==> src/rtl/cam_frame_capture_if.sv <==
// Camera pad bundle plus frame-buffer write port.
// master = camera/buffer side, slave = capture core.
interface cam_frame_capture_if #(
  parameter int ADDR_W = 15
);
  logic [7:0]        cam_dat;
  logic              cam_href;
  logic              cam_vsync;
  logic              wr_en;
  logic [ADDR_W-1:0] wr_addr;
  logic [15:0]       wr_data;

  modport master (
    output cam_dat,
    output cam_href,
    output cam_vsync,
    input  wr_en,
    input  wr_addr,
    input  wr_data
  );

  modport slave (
    input  cam_dat,
    input  cam_href,
    input  cam_vsync,
    output wr_en,
    output wr_addr,
    output wr_data
  );
endinterface

==> src/rtl/cam_frame_capture.sv <==
// Single-frame RGB565 capture from an 8-bit camera bus.
// Pads are registered; all framing decisions use the registered copies.
module cam_frame_capture #(
  parameter int IMG_W  = 160,
  parameter int IMG_H  = 120,
  parameter int ADDR_W = 15
) (
  input  logic              clk,
  input  logic              reset,
  input  logic              start,
  cam_frame_capture_if.slave bus,
  output logic              busy,
  output logic              done
);

  localparam int NPIX = IMG_W * IMG_H;
  localparam int CW   = $clog2(IMG_W + 1);
  localparam int RW   = $clog2(IMG_H + 1);
  localparam int BW   = $clog2(NPIX + 1);

  localparam logic [CW-1:0] COL_END = CW'(IMG_W);
  localparam logic [RW-1:0] ROW_END = RW'(IMG_H);
  localparam logic [BW-1:0] LN_STEP = BW'(IMG_W);

  typedef enum logic [1:0] {
    IDLE,
    ARM,
    WAIT_SOF,
    CAPTURE
  } state_t;

  state_t state_q;

  logic [7:0] dat_q;
  logic       href_q;
  logic       href_prev_q;
  logic       vs_q;

  logic [CW-1:0] col_q, col_d;
  logic [RW-1:0] row_q, row_d;
  logic [BW-1:0] base_q, base_d;
  logic          phase_q, phase_d;
  logic [7:0]    hold_q, hold_d;

  logic              wr_en_q;
  logic [ADDR_W-1:0] wr_addr_q, wr_addr_d;
  logic [15:0]       wr_data_q, wr_data_d;
  logic              wr_d;

  logic busy_q;
  logic done_q;

  logic href_fall;
  logic in_win;

  assign href_fall = href_prev_q & ~href_q;
  assign in_win    = (col_q < COL_END) &&
                     (row_q < ROW_END);

  // Byte pairing and line stepping; only applied while in CAPTURE.
  always_comb begin
    col_d     = col_q;
    row_d     = row_q;
    base_d    = base_q;
    phase_d   = phase_q;
    hold_d    = hold_q;
    wr_d      = 1'b0;
    wr_data_d = {hold_q, dat_q};
    wr_addr_d = ADDR_W'(base_q + BW'(col_q));
    if (href_q) begin
      phase_d = ~phase_q;
      if (!phase_q) begin
        hold_d = dat_q;
      end else begin
        wr_d = in_win;
        if (col_q < COL_END) begin
          col_d = col_q + 1'b1;
        end
      end
    end else if (href_fall) begin
      col_d   = '0;
      phase_d = 1'b0;
      if (row_q < ROW_END) begin
        row_d  = row_q + 1'b1;
        base_d = base_q + LN_STEP;
      end
    end
  end

  always_ff @(posedge clk or posedge reset) begin
    if (reset) begin
      state_q     <= IDLE;
      dat_q       <= '0;
      href_q      <= 1'b0;
      href_prev_q <= 1'b0;
      vs_q        <= 1'b0;
      col_q       <= '0;
      row_q       <= '0;
      base_q      <= '0;
      phase_q     <= 1'b0;
      hold_q      <= '0;
      wr_en_q     <= 1'b0;
      wr_addr_q   <= '0;
      wr_data_q   <= '0;
      busy_q      <= 1'b0;
      done_q      <= 1'b0;
    end else begin
      dat_q       <= bus.cam_dat;
      href_q      <= bus.cam_href;
      href_prev_q <= href_q;
      vs_q        <= bus.cam_vsync;
      wr_en_q     <= 1'b0;
      unique case (state_q)
        IDLE: begin
          if (start) begin
            state_q <= ARM;
            busy_q  <= 1'b1;
            done_q  <= 1'b0;
          end
        end
        ARM: begin
          if (vs_q) begin
            state_q <= WAIT_SOF;
          end
        end
        WAIT_SOF: begin
          if (!vs_q) begin
            state_q <= CAPTURE;
            col_q   <= '0;
            row_q   <= '0;
            base_q  <= '0;
            phase_q <= 1'b0;
          end
        end
        CAPTURE: begin
          col_q   <= col_d;
          row_q   <= row_d;
          base_q  <= base_d;
          phase_q <= phase_d;
          hold_q  <= hold_d;
          // A pixel completing alongside vsync still lands.
          if (wr_d) begin
            wr_en_q   <= 1'b1;
            wr_addr_q <= wr_addr_d;
            wr_data_q <= wr_data_d;
          end
          if (vs_q) begin
            state_q <= IDLE;
            busy_q  <= 1'b0;
            done_q  <= 1'b1;
          end
        end
        default: state_q <= IDLE;
      endcase
    end
  end

  assign bus.wr_en   = wr_en_q;
  assign bus.wr_addr = wr_addr_q;
  assign bus.wr_data = wr_data_q;
  assign busy        = busy_q;
  assign done        = done_q;

endmodule

==> src/flat_wrapper.sv <==
// flat-port wrapper written by rule: the top's interface ports become plain ports
module cam_frame_capture_flat 
#(
  parameter int IMG_W  = 160,
  parameter int IMG_H  = 120,
  parameter int ADDR_W = 15
)
  (clk, reset, start, busy, done, bus_cam_dat, bus_cam_href, bus_cam_vsync, bus_wr_en, bus_wr_addr, bus_wr_data);
  cam_frame_capture_if #(.ADDR_W(ADDR_W)) bus_i ();
  input  logic clk;
  input  logic reset;
  input  logic start;
  output logic busy;
  output logic done;
  input wire logic [$bits(bus_i.cam_dat)-1:0] bus_cam_dat;
  input wire logic [$bits(bus_i.cam_href)-1:0] bus_cam_href;
  input wire logic [$bits(bus_i.cam_vsync)-1:0] bus_cam_vsync;
  output wire logic [$bits(bus_i.wr_en)-1:0] bus_wr_en;
  output wire logic [$bits(bus_i.wr_addr)-1:0] bus_wr_addr;
  output wire logic [$bits(bus_i.wr_data)-1:0] bus_wr_data;
  assign bus_i.cam_dat = bus_cam_dat;
  assign bus_i.cam_href = bus_cam_href;
  assign bus_i.cam_vsync = bus_cam_vsync;
  assign bus_wr_en = bus_i.wr_en;
  assign bus_wr_addr = bus_i.wr_addr;
  assign bus_wr_data = bus_i.wr_data;
  cam_frame_capture #(.IMG_W(IMG_W), .IMG_H(IMG_H), .ADDR_W(ADDR_W)) u_core (.clk(clk), .reset(reset), .start(start), .bus(bus_i), .busy(busy), .done(done));
endmodule
==> config.mk <==
export PLATFORM = asap7
export DESIGN_NAME = cam_frame_capture_flat
export DESIGN_NICKNAME = d
export VERILOG_FILES = /design/src/rtl/cam_frame_capture_if.sv /design/src/rtl/cam_frame_capture.sv /design/src/flat_wrapper.sv
export SDC_FILE = /design/constraint.sdc
export NUM_CORES = 1
export LEC_CHECK = 0
export BUFFER_PORTS_ARGS = -buffer_cell BUFx2_ASAP7_75t_R
export CAP_MARGIN = 20
export CORE_MARGIN = 0.75
export CORE_UTILIZATION = 40
export CORNER = BC
export DETAILED_ROUTE_END_ITERATION = 8
export PLACE_DENSITY_LB_ADDON = 0.12
export SLEW_MARGIN = 20
export SYNTH_ARGS = -nofsm -noshare
export SYNTH_HDL_FRONTEND = slang
export SYNTH_SLANG_ARGS = --single-unit
==> constraint.sdc <==
# times in ps, capacitances in fF
create_clock -name clk -period 297 [get_ports clk]
set_clock_uncertainty 15 [all_clocks]
set_input_delay 29.7 -clock clk [delete_from_list [all_inputs] [get_ports clk]]
set_output_delay 29.7 -clock clk [all_outputs]
set_load 5 [all_outputs]
After elaboration in Yosys (flattened, before gate mapping)
Index checks and enable logic that the tools add are counted.
Widths: inputs -> output; s select.
{"block": "op_classes", "n_lt_le_gt_ge": 2, "n_reduce_logical": 11, "bitwise_logic": 3, "n_eq_ne": 13, "muxes": 35, "addsub": 4}
{"op": "$mux 15", "count": 4}
{"op": "$mux 8", "count": 5}
{"op": "$pmux 15 s2", "count": 1}
{"op": "$mux 7", "count": 4}
{"op": "$pmux 8 s2", "count": 1}
{"op": "$add 15x8->15", "count": 1}
{"op": "$add 15x8->15 const B", "count": 1}
{"op": "$pmux 7 s2", "count": 1}
{"op": "$mux 1", "count": 11}
{"op": "$reduce_and 5->1", "count": 2}
{"op": "$reduce_and 3->1", "count": 3}
{"op": "$add 8x1->8 const B", "count": 1}
{"op": "$lt 8x8->1 const B", "count": 1}
{"op": "$mux 2", "count": 4}
{"op": "$ne 2x1->1 const B", "count": 4}
{"op": "$pmux 2 s4", "count": 1}
{"op": "$add 7x1->7 const B", "count": 1}
{"op": "$lt 7x7->1 const B", "count": 1}
{"op": "$ne 2x2->1 const B", "count": 3}
{"op": "$ne 3x3->1 const B", "count": 2}
{"op": "$pmux 1 s2", "count": 3}
{"op": "$eq 2x2->1 const B", "count": 2}
{"op": "$reduce_and 4->1", "count": 1}
{"op": "$reduce_bool 2->1", "count": 2}
{"op": "7 further kinds", "count": 8}
{"block": "totals", "word_cells": 83, "reg_bits": 86, "out_inout_bits": 34, "in_bits": 13}

Depth between registers and ports, before layout
Gate-level depths: netlist of the first run.
{"block": "logic_depth", "depth_word": 6, "ltp_mapped": 9, "depth_no_buf": 7}

Least setup slack after synthesis of the first run
Ideal clock, no wire load.
{"block": "synth_path", "path_kind": "flip-flop to flip-flop", "from": "reg u_core.base_q[5]", "to": "reg u_core.wr_addr_q[11], in the netlist u_core.bus.wr_addr[11]", "path_stages_with_launch": 9, "arrival_time_ps": 198.7, "setup_ps": 14.8, "n_path_buf": 1, "synth_period_minus_slack_ps": 228.5, "required_ps": 267.2, "path_slack_ps": 68.5, "path_cell_list": "DFFASRHQNx1 > BUFx2 > NOR2x1 > FAx1 > MAJx2 > OR3x1 > XOR2x2 > AND2x2 > AO21x1"}
{"block": "synth_between", "elab_chain_cells": 1}
{"element": "start, declared", "line_no": "cam_frame_capture.sv:41", "text": "logic [BW-1:0] base_q, base_d;"}
{"element": "start signal, assigned", "line_no": "cam_frame_capture.sv:138", "text": "base_q <= base_d;"}
{"element": "$add 15x8->15", "line_no": "cam_frame_capture.sv:69", "text": "wr_addr_d = ADDR_W'(base_q + BW'(col_q));"}
{"element": "end signal, assigned", "line_no": "cam_frame_capture.sv:144", "text": "wr_addr_q <= wr_addr_d;"}
{"element": "end, declared", "line_no": "cam_frame_capture.sv:46", "text": "logic [ADDR_W-1:0] wr_addr_q, wr_addr_d;"}
No other way between the ends.
A chain may end at the register's enable or synchronous reset.

Worst setup path in the final report of the first run
Same ends and word-level chain as after synthesis.

==> impl_metrics.yaml, run 1 <==
yosys:
  syn_area_um2: 57.2
  synth_warnings: 1
  synthTopCellsByCount: "DFFASRHQNx1, INVx1, OA21x2"
  ys.flop_type: "DFFASRHQNx1"
  yosysMostFrequentCell: "DFFASRHQNx1"
  netlist.area_leader.share_pct: 53.7
  async_reset_ff_share_pct: 100
  synthCells: 360
  avgSynthCellArea_um2: 0.159
  yosysSeqAreaShare_pct: 53.7
  synth.distinct_cells: 34
  yosys.area.top_type: "DFFASRHQNx1"
  ys_ff_latch: 81
  yosys-top-cells-area: "DFFASRHQNx1, OA21x2, OAI21x1"
worst_setup_path:
  timing.rr.end: "u_core.bus.wr_addr[11]$_DFFE_PP0P_"
  critical_path.endpoint: "u_core.bus.wr_addr[11]$_DFFE_PP0P_"
  rrSetupSlack_ps: 52
  rr_startpoint: "u_core.base_q[5]$_DFFE_PP0P_"
  critPathKind: "reg -> reg"
  cp-startpoint: "u_core.base_q[5]$_DFFE_PP0P_"
  r2r_cells: 7
  critPathMaxFanout: 7
  cp_data_required_time_ps: 317
  end_kind: "register"
  start_kind: "register"
  cp.arrival_ps: 265
sta:
  rsz0062_at_grt: "false"
  max_slew_margin_pct: 59.4
  post-route-period-util_pct: 82.6
  setup_viol: 0
  max_freq_ghz: 4.08
  period_minus_slack_ps: 245
  worst_slew_pin_slew_ps: 130
  hold_viol: 4
  drv_slew: 0
  finalSetupTns_ps: 0
  holdWs_ps: -4.05
drt:
  m4_length_um: 48
  wl_m2_um: 412
  postRouteWirelength_um: 958
  drt_iter0_drc: 103
  dr.pass1.iters: 3
  vias: 3696
  drc_errors: 0
  wire_per_inst_um: 1.55
  drtAntennaViolNets: 0
  avgViaCountPerCell: 5.97
  wl_m3_um: 458
run_status:
  violations: "hold timing"
  run_status: "finished with violations"
grt:
  grt.total_usage_pct: 7.16
  grt_pass1_wl_mm: 1.62
  m3_usage_pct: 13.2
  busiest_layer: "M2"
  grtUsagem2_pct: 16.8
  grt_overflow: 0
  gr-usage-m4_pct: 1.98
  grt_max_degree: 56
  grt_pass1_vias: 3475
die:
  die_area_um2: 181
  std_cell_rows: 44
  die_h_um: 13.5
  io_pins: 47
  core_um2: 142
  die_width_um: 13.5
  initial_core_util_pct: 40.3
placement:
  portBuffers: 46
  dp_hpwl_um: 656
  routabilityCongestion: 0.534
clocking:
  clockRootBuffer: "BUFx4"
  htreeDepth: 3
  cts_made_buffers: 9
  cts_tree: "built"
  clk_latency_ps: 48
  cts.path.max_buffers: 2
  clock-sinks: 81
  path_clk_slew_ps: 19
  cts_resized: 0
  postCtsSetupBuffers: 0
hold_path:
  hp-class: "in -> async"
cells_and_area:
  n_fill_cell: 745
  synthToLayoutAreaGrowth_pct: 22.3
  utilization_pct: 49.3
  antenna_cells: 0
  drive_above_1_share_pct: 36.2
  fin_nets: 540
flow_run:
  cap_violations: 0
power_and_ir_drop:
  peakVddDrop_mv: 4.60
  p_leak_nw: 32.3
  p_per_area_mw_per_mm2: 23200
[sequential cells by signal, indices dropped and copies added, names as in the netlist]
name / cells
u_core.base_q: 10
u_core.done: 1
u_core.href_prev_q: 1
u_core.bus.wr_addr: 15
u_core.phase_q: 1
u_core.col_q: 8
u_core.bus.wr_en: 1
u_core.dat_q: 8
u_core.row_q: 7
u_core.bus.wr_data: 16
u_core.href_q: 1
u_core.hold_q: 8
u_core.state_q: 2
u_core.vs_q: 1
u_core.busy: 1
[layout make-up]
cell class | instances | area (um^2) | share of cell area, %
inverter | 47 | 2.17 | 3.11
timing repair buffer | 94 | 6.98 | 9.99
clock buffer | 12 | 1.50 | 2.15
tie | 81 | 3.54 | 5.07
clock inverter | 4 | 0.598 | 0.855
sequential | 81 | 30.7 | 43.9
tap | 88 | 2.57 | 3.67
multi-input combinational | 212 | 21.9 | 31.3
[critical path, cell delays in order, from the launching register on]
cell and delay [ps]:
DFFASRHQNx1 62, NOR2x1 24, FAx1 22, MAJx2 32, OR3x1 26, XOR2x2 25
AND2x2 14, AO21x1 11
[per-stage QoR]
stage / area [um^2] / power, mW / cells / worst slack [ps]
floorplan: 60.7 / 1.22 / 440 / 68.5
global placement: 64.7 / 1.33 / 560 / 58.2
detailed placement: 64.7 / 1.34 / 560 / 56.3
CTS: 69.9 / 1.63 / 619 / 52.0
global route: 69.9 / 1.68 / 619 / 44.1
finish: 69.9 / 1.62 / 619 / 51.8
[cell families (layout without fill, tap and decap cells)]
kind of cell | after synthesis | count (layout) | synth area share [%]
buffers and inverters | 66 | 157 | 8.03
XOR/XNOR | 10 | 10 | 2.80
other | 1 | 81 | 0.0765
AO/OA/AOI/OAI | 96 | 96 | 18.2
flip-flops | 81 | 81 | 53.7
AND/OR/NAND/NOR | 104 | 104 | 16.6
adder cells (fa/ha/maj) | 2 | 2 | 0.586
[cells in the final DEF (no fill, tap or decap), drive strengths merged, types with 9 or more instances in the layout]
cell / synthesis / routed
NOR2: 9 / 9
OR3: 16 / 16
BUF: 19 / 106
OAI21: 23 / 23
AND3: 17 / 17
OA21: 37 / 37
TIEHI: 1 / 81
OR2: 9 / 9
AOI21: 12 / 12
DFFASRHQN: 81 / 81
AO21: 16 / 16
NAND2: 30 / 30
AND2: 12 / 12
INV: 47 / 50
[metal layers]
metal  up-vias  share of wire, %
M2        2096                43
M4          39               5.0
M5           0               4.0
M3         130                48
M6           0                 0
M7           -                 0
M1        1431                 -
[worst min path at each step]
| stage | start | slack [ps] | end | depth (start not counted) |
|---|---|---|---|---|
| floorplan | bus_cam_dat[0] | 5 | u_core.dat_q[0]$_DFF_PP0_ | 0 |
| global placement | bus_cam_dat[0] | 16 | u_core.dat_q[0]$_DFF_PP0_ | 1 |
| detailed placement | bus_cam_dat[4] | 16 | u_core.dat_q[4]$_DFF_PP0_ | 1 |
| CTS | start | 0.7 | u_core.busy$_DFFE_PP0P_ | 4 |
| global route | start | 0.3 | u_core.busy$_DFFE_PP0P_ | 4 |
| finish | reset | -4 | u_core.bus.wr_data[2]$_DFFE_PP0P_ | 3 |
[timing repair]
| action | CTS | global route |
|---|---|---|
| setup endpoints to repair | 0 | 0 |
| hold buffers | 43 | 0 |
| endpoints found under the hold margin | 49 | 0 |
[where the power goes]
part / switching (mW) / leakage (nW) / total [mW] / internal [mW]
logic: 0.372 / 21.7 / 0.680 / 0.309
clock network: 0.152 / 1.52 / 0.288 / 0.136
registers: 0.110 / 9.16 / 0.652 / 0.542
total: 0.634 / 32.3 / 1.62 / 0.987
No activity file was read; power rests on OpenSTA's default activity.
==> run 2: changes to the inputs <==
==> constraint.sdc (replaced) <==
# times in ps, capacitances in fF
create_clock -name clk -period 208 [get_ports clk]
set_clock_uncertainty 15 [all_clocks]
set_input_delay 20.8 -clock clk [delete_from_list [all_inputs] [get_ports clk]]
set_output_delay 20.8 -clock clk [all_outputs]
set_load 5 [all_outputs]
==> run 2 against run 1 <==
The run ends with setup timing unresolved; total power increased by 46%; wire length is 4.2% higher; sequential share of layout area decreased by 3.0 points; clock-buffer cell count did not move; sequential power increased by 37%; worst hold slack better by 8.3 ps.
==> impl_metrics.yaml, run 2 (synthesis results as in run 1) <==
run_status:
  run_status: "finished with violations"
  violations: "setup timing"
drt:
  wl_m3_um: 501
  vias: 3950
  avgViaCountPerCell: 5.81
  drtAntennaViolNets: 0
  postRouteWirelength_um: 998
  wire_per_inst_um: 1.47
  wl_m2_um: 406
  drc_errors: 0
  dr.pass1.iters: 2
  drt_iter0_drc: 73
  m4_length_um: 55
die:
  core_um2: 142
  die_area_um2: 181
  die_width_um: 13.5
  std_cell_rows: 44
  die_h_um: 13.5
  io_pins: 47
  initial_core_util_pct: 40.3
worst_setup_path:
  critPathMaxFanout: 14
  end_kind: "register"
  critPathKind: "reg -> reg"
  start_kind: "register"
  r2r_cells: 7
  rr_startpoint: "u_core.col_q[5]$_DFFE_PP0P_"
  cp.arrival_ps: 231
  cp-startpoint: "u_core.col_q[5]$_DFFE_PP0P_"
  rrSetupSlack_ps: -3
  cp_slowest_cell: "DFFASRHQNx1"
  timing.rr.end: "u_core.bus.wr_data[10]$_DFFE_PP0P_"
  worstPathCellList: "BUFx3 > AOI21x1 > OR5x1 > OR2x6 > INVx8 > BUFx6f > OA21x2"
  cp_data_required_time_ps: 228
  slowest_delay_ps: 50
  critical_path.endpoint: "u_core.bus.wr_data[10]$_DFFE_PP0P_"
placement:
  routabilityCongestion: 0.548
  dp_hpwl_um: 708
  portBuffers: 46
  place_ws_ps: -3.56
  postPlaceCellArea_um2: 69.0
cells_and_area:
  drive_above_1_share_pct: 43.6
  fin_nets: 601
  antenna_cells: 0
  final_area_um2: 75.0
  mostFrequentLayoutCells: "BUFx2, DFFASRHQNx1, TIEHIx1"
  largest_reg_flops: 16
  synthToLayoutAreaGrowth_pct: 31.2
  layout_commonest_cell: "BUFx2"
  n_fill_cell: 740
  utilization_pct: 52.9
sta:
  rsz0062_at_grt: "true"
  hold_viol: 0
  post-route-period-util_pct: 101
  setup_slack_ps: -2.63
  max_slew_margin_pct: 74.6
  drv_slew: 0
  period_minus_slack_ps: 211
  worst_slew_pin_slew_ps: 81.3
  max_freq_ghz: 4.75
  setup_viol: 16
power_and_ir_drop:
  p_leak_nw: 38.9
  peakVddDrop_mv: 6.10
  total_power_mw: 2.37
  p_per_area_mw_per_mm2: 31600
clocking:
  clk_latency_ps: 48
  cts_made_buffers: 9
  path_clk_slew_ps: 19
  clockRootBuffer: "BUFx4"
  cts.path.max_buffers: 2
  htreeDepth: 3
  cts_tree: "built"
  clock-sinks: 81
flow_run:
  cap_violations: 0
grt:
  grt_pass1_wl_mm: 1.65
  grt_max_degree: 47
  grt.total_usage_pct: 7.33
  grt_overflow: 0
  grt_pass1_vias: 3789
hold_path:
  hp-class: "in -> reg"
-- run 2: cell count changes in the layout (fill, tap and decap cells not counted), moves of 2 or more --
cell	previous run	this run
BUFx3	4	44
BUFx2	89	105
BUFx8	2	0
OR3x1	14	12
OR3x2	1	3
BUFx6f	1	9
-- run 2: how the worst min path moves through the flow --
stage | start | to | slack [ps] | cells past startpoint
6_report | bus_cam_dat[7] | u_core.dat_q[7]$_DFF_PP0_ | 4 | 5
5_1_grt | bus_cam_dat[7] | u_core.dat_q[7]$_DFF_PP0_ | 0.7 | 5
4_1_cts | bus_cam_dat[3] | u_core.dat_q[3]$_DFF_PP0_ | 0.2 | 5
3_5_place_dp | bus_cam_dat[1] | u_core.dat_q[1]$_DFF_PP0_ | 7 | 1
3_3_place_gp | bus_cam_dat[2] | u_core.dat_q[2]$_DFF_PP0_ | 7 | 1
2_1_floorplan | bus_cam_dat[0] | u_core.dat_q[0]$_DFF_PP0_ | -4 | 0
-- run 2: routing by layer --
metal  GRT usage, %  vias to the layer above  share of wire, %
M1                -                     1553                 -
M2             16.6                     2221                41
M3             14.2                      137                50
M4             1.98                       39               5.5
M5             3.29                        0               3.4
M6                0                        0                 0
M7                0                        -                 0
-- run 2: worst max-delay path, delay by kind of cell (launching register included) --
family / cells / cell delay [ps]
DFF: 1 / 50
AOI/OAI and AO/OA: 2 / 26
and+or+nand+nor: 2 / 56
buffers and inverters: 3 / 46
-- run 2: metrics by stage --
| step | hold WS, ps | cells | setup TNS (ps) |
|---|---|---|---|
| after CTS | 0.169 | 675 | -27.9 |
| final | 4.30 | 680 | -24.1 |
| after global routing | 0.697 | 680 | -188 |
| after detailed placement | 6.91 | 603 | -15.7 |
| after floorplan | -4.17 | 440 | -35.9 |
| after global placement | 6.82 | 603 | -2.27 |
-- run 2: where the power goes --
part	internal [mW]	leakage, nW	total [mW]	switching (mW)
Sequential	0.775	9.16	0.894	0.119
Combinational	0.539	28.7	1.13	0.594
Clock	0.133	1.06	0.342	0.208
Total	1.45	38.9	2.37	0.921
-- run 2: area by class of cell --
type	count	area [um^2]	share of cell area [%]
Clock buffer	12	1.14	1.52
Clock inverter	4	0.335	0.447
Inverter	47	2.19	2.91
Multi-Input combinational cell	212	22.0	29.3
Sequential cell	81	30.7	40.9
Tap cell	88	2.57	3.42
Tie cell	81	3.54	4.72
Timing Repair Buffer	155	12.6	16.8
-- run 2: what timing repair did --
item / in CTS / in global routing
setup buffers: 2 / 3
pin swaps: 4 / 7
endpoints found under the hold margin: 94 / 2
endpoints found under the setup margin: 29 / 42
hold buffers: 54 / 2
gates resized for setup: 0 / 3
==> run 3: changes to the inputs <==
--- a/config.mk
+++ b/config.mk
@@ -11,6 +11,7 @@
 export CORE_UTILIZATION = 40
 export CORNER = BC
 export DETAILED_ROUTE_END_ITERATION = 8
+export MAX_ROUTING_LAYER = M5
 export PLACE_DENSITY_LB_ADDON = 0.12
 export SLEW_MARGIN = 20
 export SYNTH_ARGS = -nofsm -noshare
==> run 3 against run 2 <==
The flow still finishes with violations (setup timing); non-clock buffer count fell by 5; via count decreased by 0.18%; maximum frequency down 0.54%; total power up 0.37%; final area hardly changed; utilization rose by 0.051 points; worst hold slack worse by 1.4 ps; combinational power barely moved; sequential share of layout area hardly changed; register-to-register slack barely moved; critical endpoint is now u_core.bus.wr_data[14]$_DFFE_PP0P_; largest cell class unchanged; highest routed layer unchanged.
==> impl_metrics.yaml, run 3 (synthesis results as in run 1) <==
run_status:
  run_status: "finished with violations"
  violations: "setup timing"
placement:
  routabilityCongestion: 0.610
  postPlaceCellArea_um2: 69.0
  dp_hpwl_um: 706
  portBuffers: 46
sta:
  holdWs_ps: 2.93
  finalSetupTns_ps: -45.5
  max_slew_margin_pct: 65.2
  rsz0062_at_grt: "true"
  period_minus_slack_ps: 212
  drv_slew: 0
  max_freq_ghz: 4.72
  setup_slack_ps: -3.77
  worst_slew_pin_slew_ps: 111
  setup_viol: 19
  hold_viol: 0
  post-route-period-util_pct: 102
grt:
  grt_overflow: 0
  grt_pass1_vias: 3770
  grt_max_degree: 47
  grt.total_usage_pct: 9.60
  grt_pass1_wl_mm: 1.68
cells_and_area:
  multiInputGateArea_um2: 22.0
  synthToLayoutAreaGrowth_pct: 31.3
  drive_above_1_share_pct: 43.2
  antenna_cells: 0
  utilization_pct: 53.0
  fin_nets: 597
  layout_commonest_cell: "BUFx2"
  final_area_um2: 75.1
  mostFrequentLayoutCells: "BUFx2, DFFASRHQNx1, TIEHIx1"
  n_fill_cell: 730
  largest_reg_flops: 16
  register_area_um2: 30.7
power_and_ir_drop:
  total_power_mw: 2.38
  p_leak_nw: 39.3
  peakVddDrop_mv: 5.42
  p_per_area_mw_per_mm2: 31600
die:
  initial_core_util_pct: 40.3
  core_um2: 142
  std_cell_rows: 44
  die_width_um: 13.5
  io_pins: 47
  die_area_um2: 181
  die_h_um: 13.5
drt:
  wl_m3_um: 494
  avgViaCountPerCell: 5.83
  wire_per_inst_um: 1.48
  topRoutingLayerUsed: "M5"
  drc_errors: 0
  drtAntennaViolNets: 0
  wl_m2_um: 426
  m4_length_um: 46
  postRouteWirelength_mm: 1.00
  dr.pass1.iters: 2
  drt_iter0_drc: 62
  vias: 3943
clocking:
  htreeDepth: 3
  clock-sinks: 81
  path_clk_slew_ps: 19
  clk_latency_ps: 48
  cts_made_buffers: 9
  clockRootBuffer: "BUFx4"
  cts.path.max_buffers: 2
  cts_tree: "built"
worst_setup_path:
  crit_buf_inv: 3
  slowest_delay_ps: 50
  rr_startpoint: "u_core.col_q[6]$_DFFE_PP0P_"
  end_kind: "register"
  worstPathCellList: "BUFx3 > AOI21x1 > OR5x1 > OR2x6 > INVx8 > BUFx6f > OA21x2"
  critPathKind: "reg -> reg"
  critPathMaxFanout: 13
  cp_data_required_time_ps: 228
  rrSetupSlack_ps: -4
  cp.arrival_ps: 232
  cp_slowest_cell: "DFFASRHQNx1"
  crit_family: "simple AND/OR/NAND/NOR gates"
  start_kind: "register"
  timing.rr.end: "u_core.bus.wr_data[14]$_DFFE_PP0P_"
  r2r_cells: 7
hold_path:
  min_to: "u_core.dat_q[0]$_DFF_PP0_"
  hp-start: "bus_cam_dat[0]"
  hp-class: "in -> reg"
  hold_depth: 5
flow_run:
  cap_violations: 0
run 3: cell types whose count changed in the layout (fill, tap and decap cells not counted), sizes merged:
cell / delta
INV: +1
BUF: -5
run 3: worst reg2reg max path, delay by kind of cell (launching register included):
family / cells / stage delay, ps
and+or+nand+nor: 2 / 59
DFF: 1 / 50
buffers and inverters: 3 / 47
AOI/OAI and AO/OA: 2 / 28
run 3: layout make-up:
cell class                 instances  share of cell area (%)
tap                               88                    3.42
clock buffer                      12                    1.65
inverter                          47                    2.91
multi-input combinational        212                    29.2
clock inverter                     4                   0.447
tie                               81                    4.72
timing repair inverter             1                   0.155
timing repair buffer             150                    16.6
sequential                        81                    40.9
run 3: through the flow:
| step | instances | setup slack (ps) |
|---|---|---|
| 3_3_place_gp | 602 | -2.27 |
| 2_1_floorplan | 440 | -14.6 |
| 6_report | 676 | -3.77 |
| 4_1_cts | 665 | -2.01 |
| 5_1_grt | 676 | -7.42 |
| 3_5_place_dp | 602 | -3.88 |
run 3: layer usage:
metal  vias up  track usage, %
M2        2235            16.9
M1        1545               -
M7           -               -
M5           0            3.22
M6           0               -
M4          43            1.96
M3         120            14.3
run 3: repair_timing:
action,CTS,global route
setup endpoints to repair,26,40
hold buffers,46,6
hold endpoints to repair,94,6
pin swaps,9,6
gates cloned,0,1
setup buffers,1,4
gates resized for setup,1,7
run 3: how the worst max path moves through the flow:
stage / start / to / slack (ps) / cells past startpoint
after floorplan: u_core.col_q[5]$_DFFE_PP0P_ / u_core.bus.wr_addr[11]$_DFFE_PP0P_ / -15 / 8
after global placement: u_core.col_q[6]$_DFFE_PP0P_ / u_core.bus.wr_addr[11]$_DFFE_PP0P_ / -2 / 7
after detailed placement: u_core.col_q[6]$_DFFE_PP0P_ / u_core.bus.wr_addr[11]$_DFFE_PP0P_ / -4 / 7
after CTS: u_core.state_q[0]$_DFFE_PP0P_ / u_core.base_q[10]$_DFFE_PP0P_ / -2 / 6
after global routing: u_core.state_q[0]$_DFFE_PP0P_ / u_core.base_q[10]$_DFFE_PP0P_ / -7 / 6
final: u_core.col_q[6]$_DFFE_PP0P_ / u_core.bus.wr_data[14]$_DFFE_PP0P_ / -4 / 7
run 3: power breakdown:
group          total (mW)  switching [mW]  internal (mW)
clock network       0.355           0.206          0.149
logic                1.13           0.592          0.534
registers           0.896           0.121          0.775
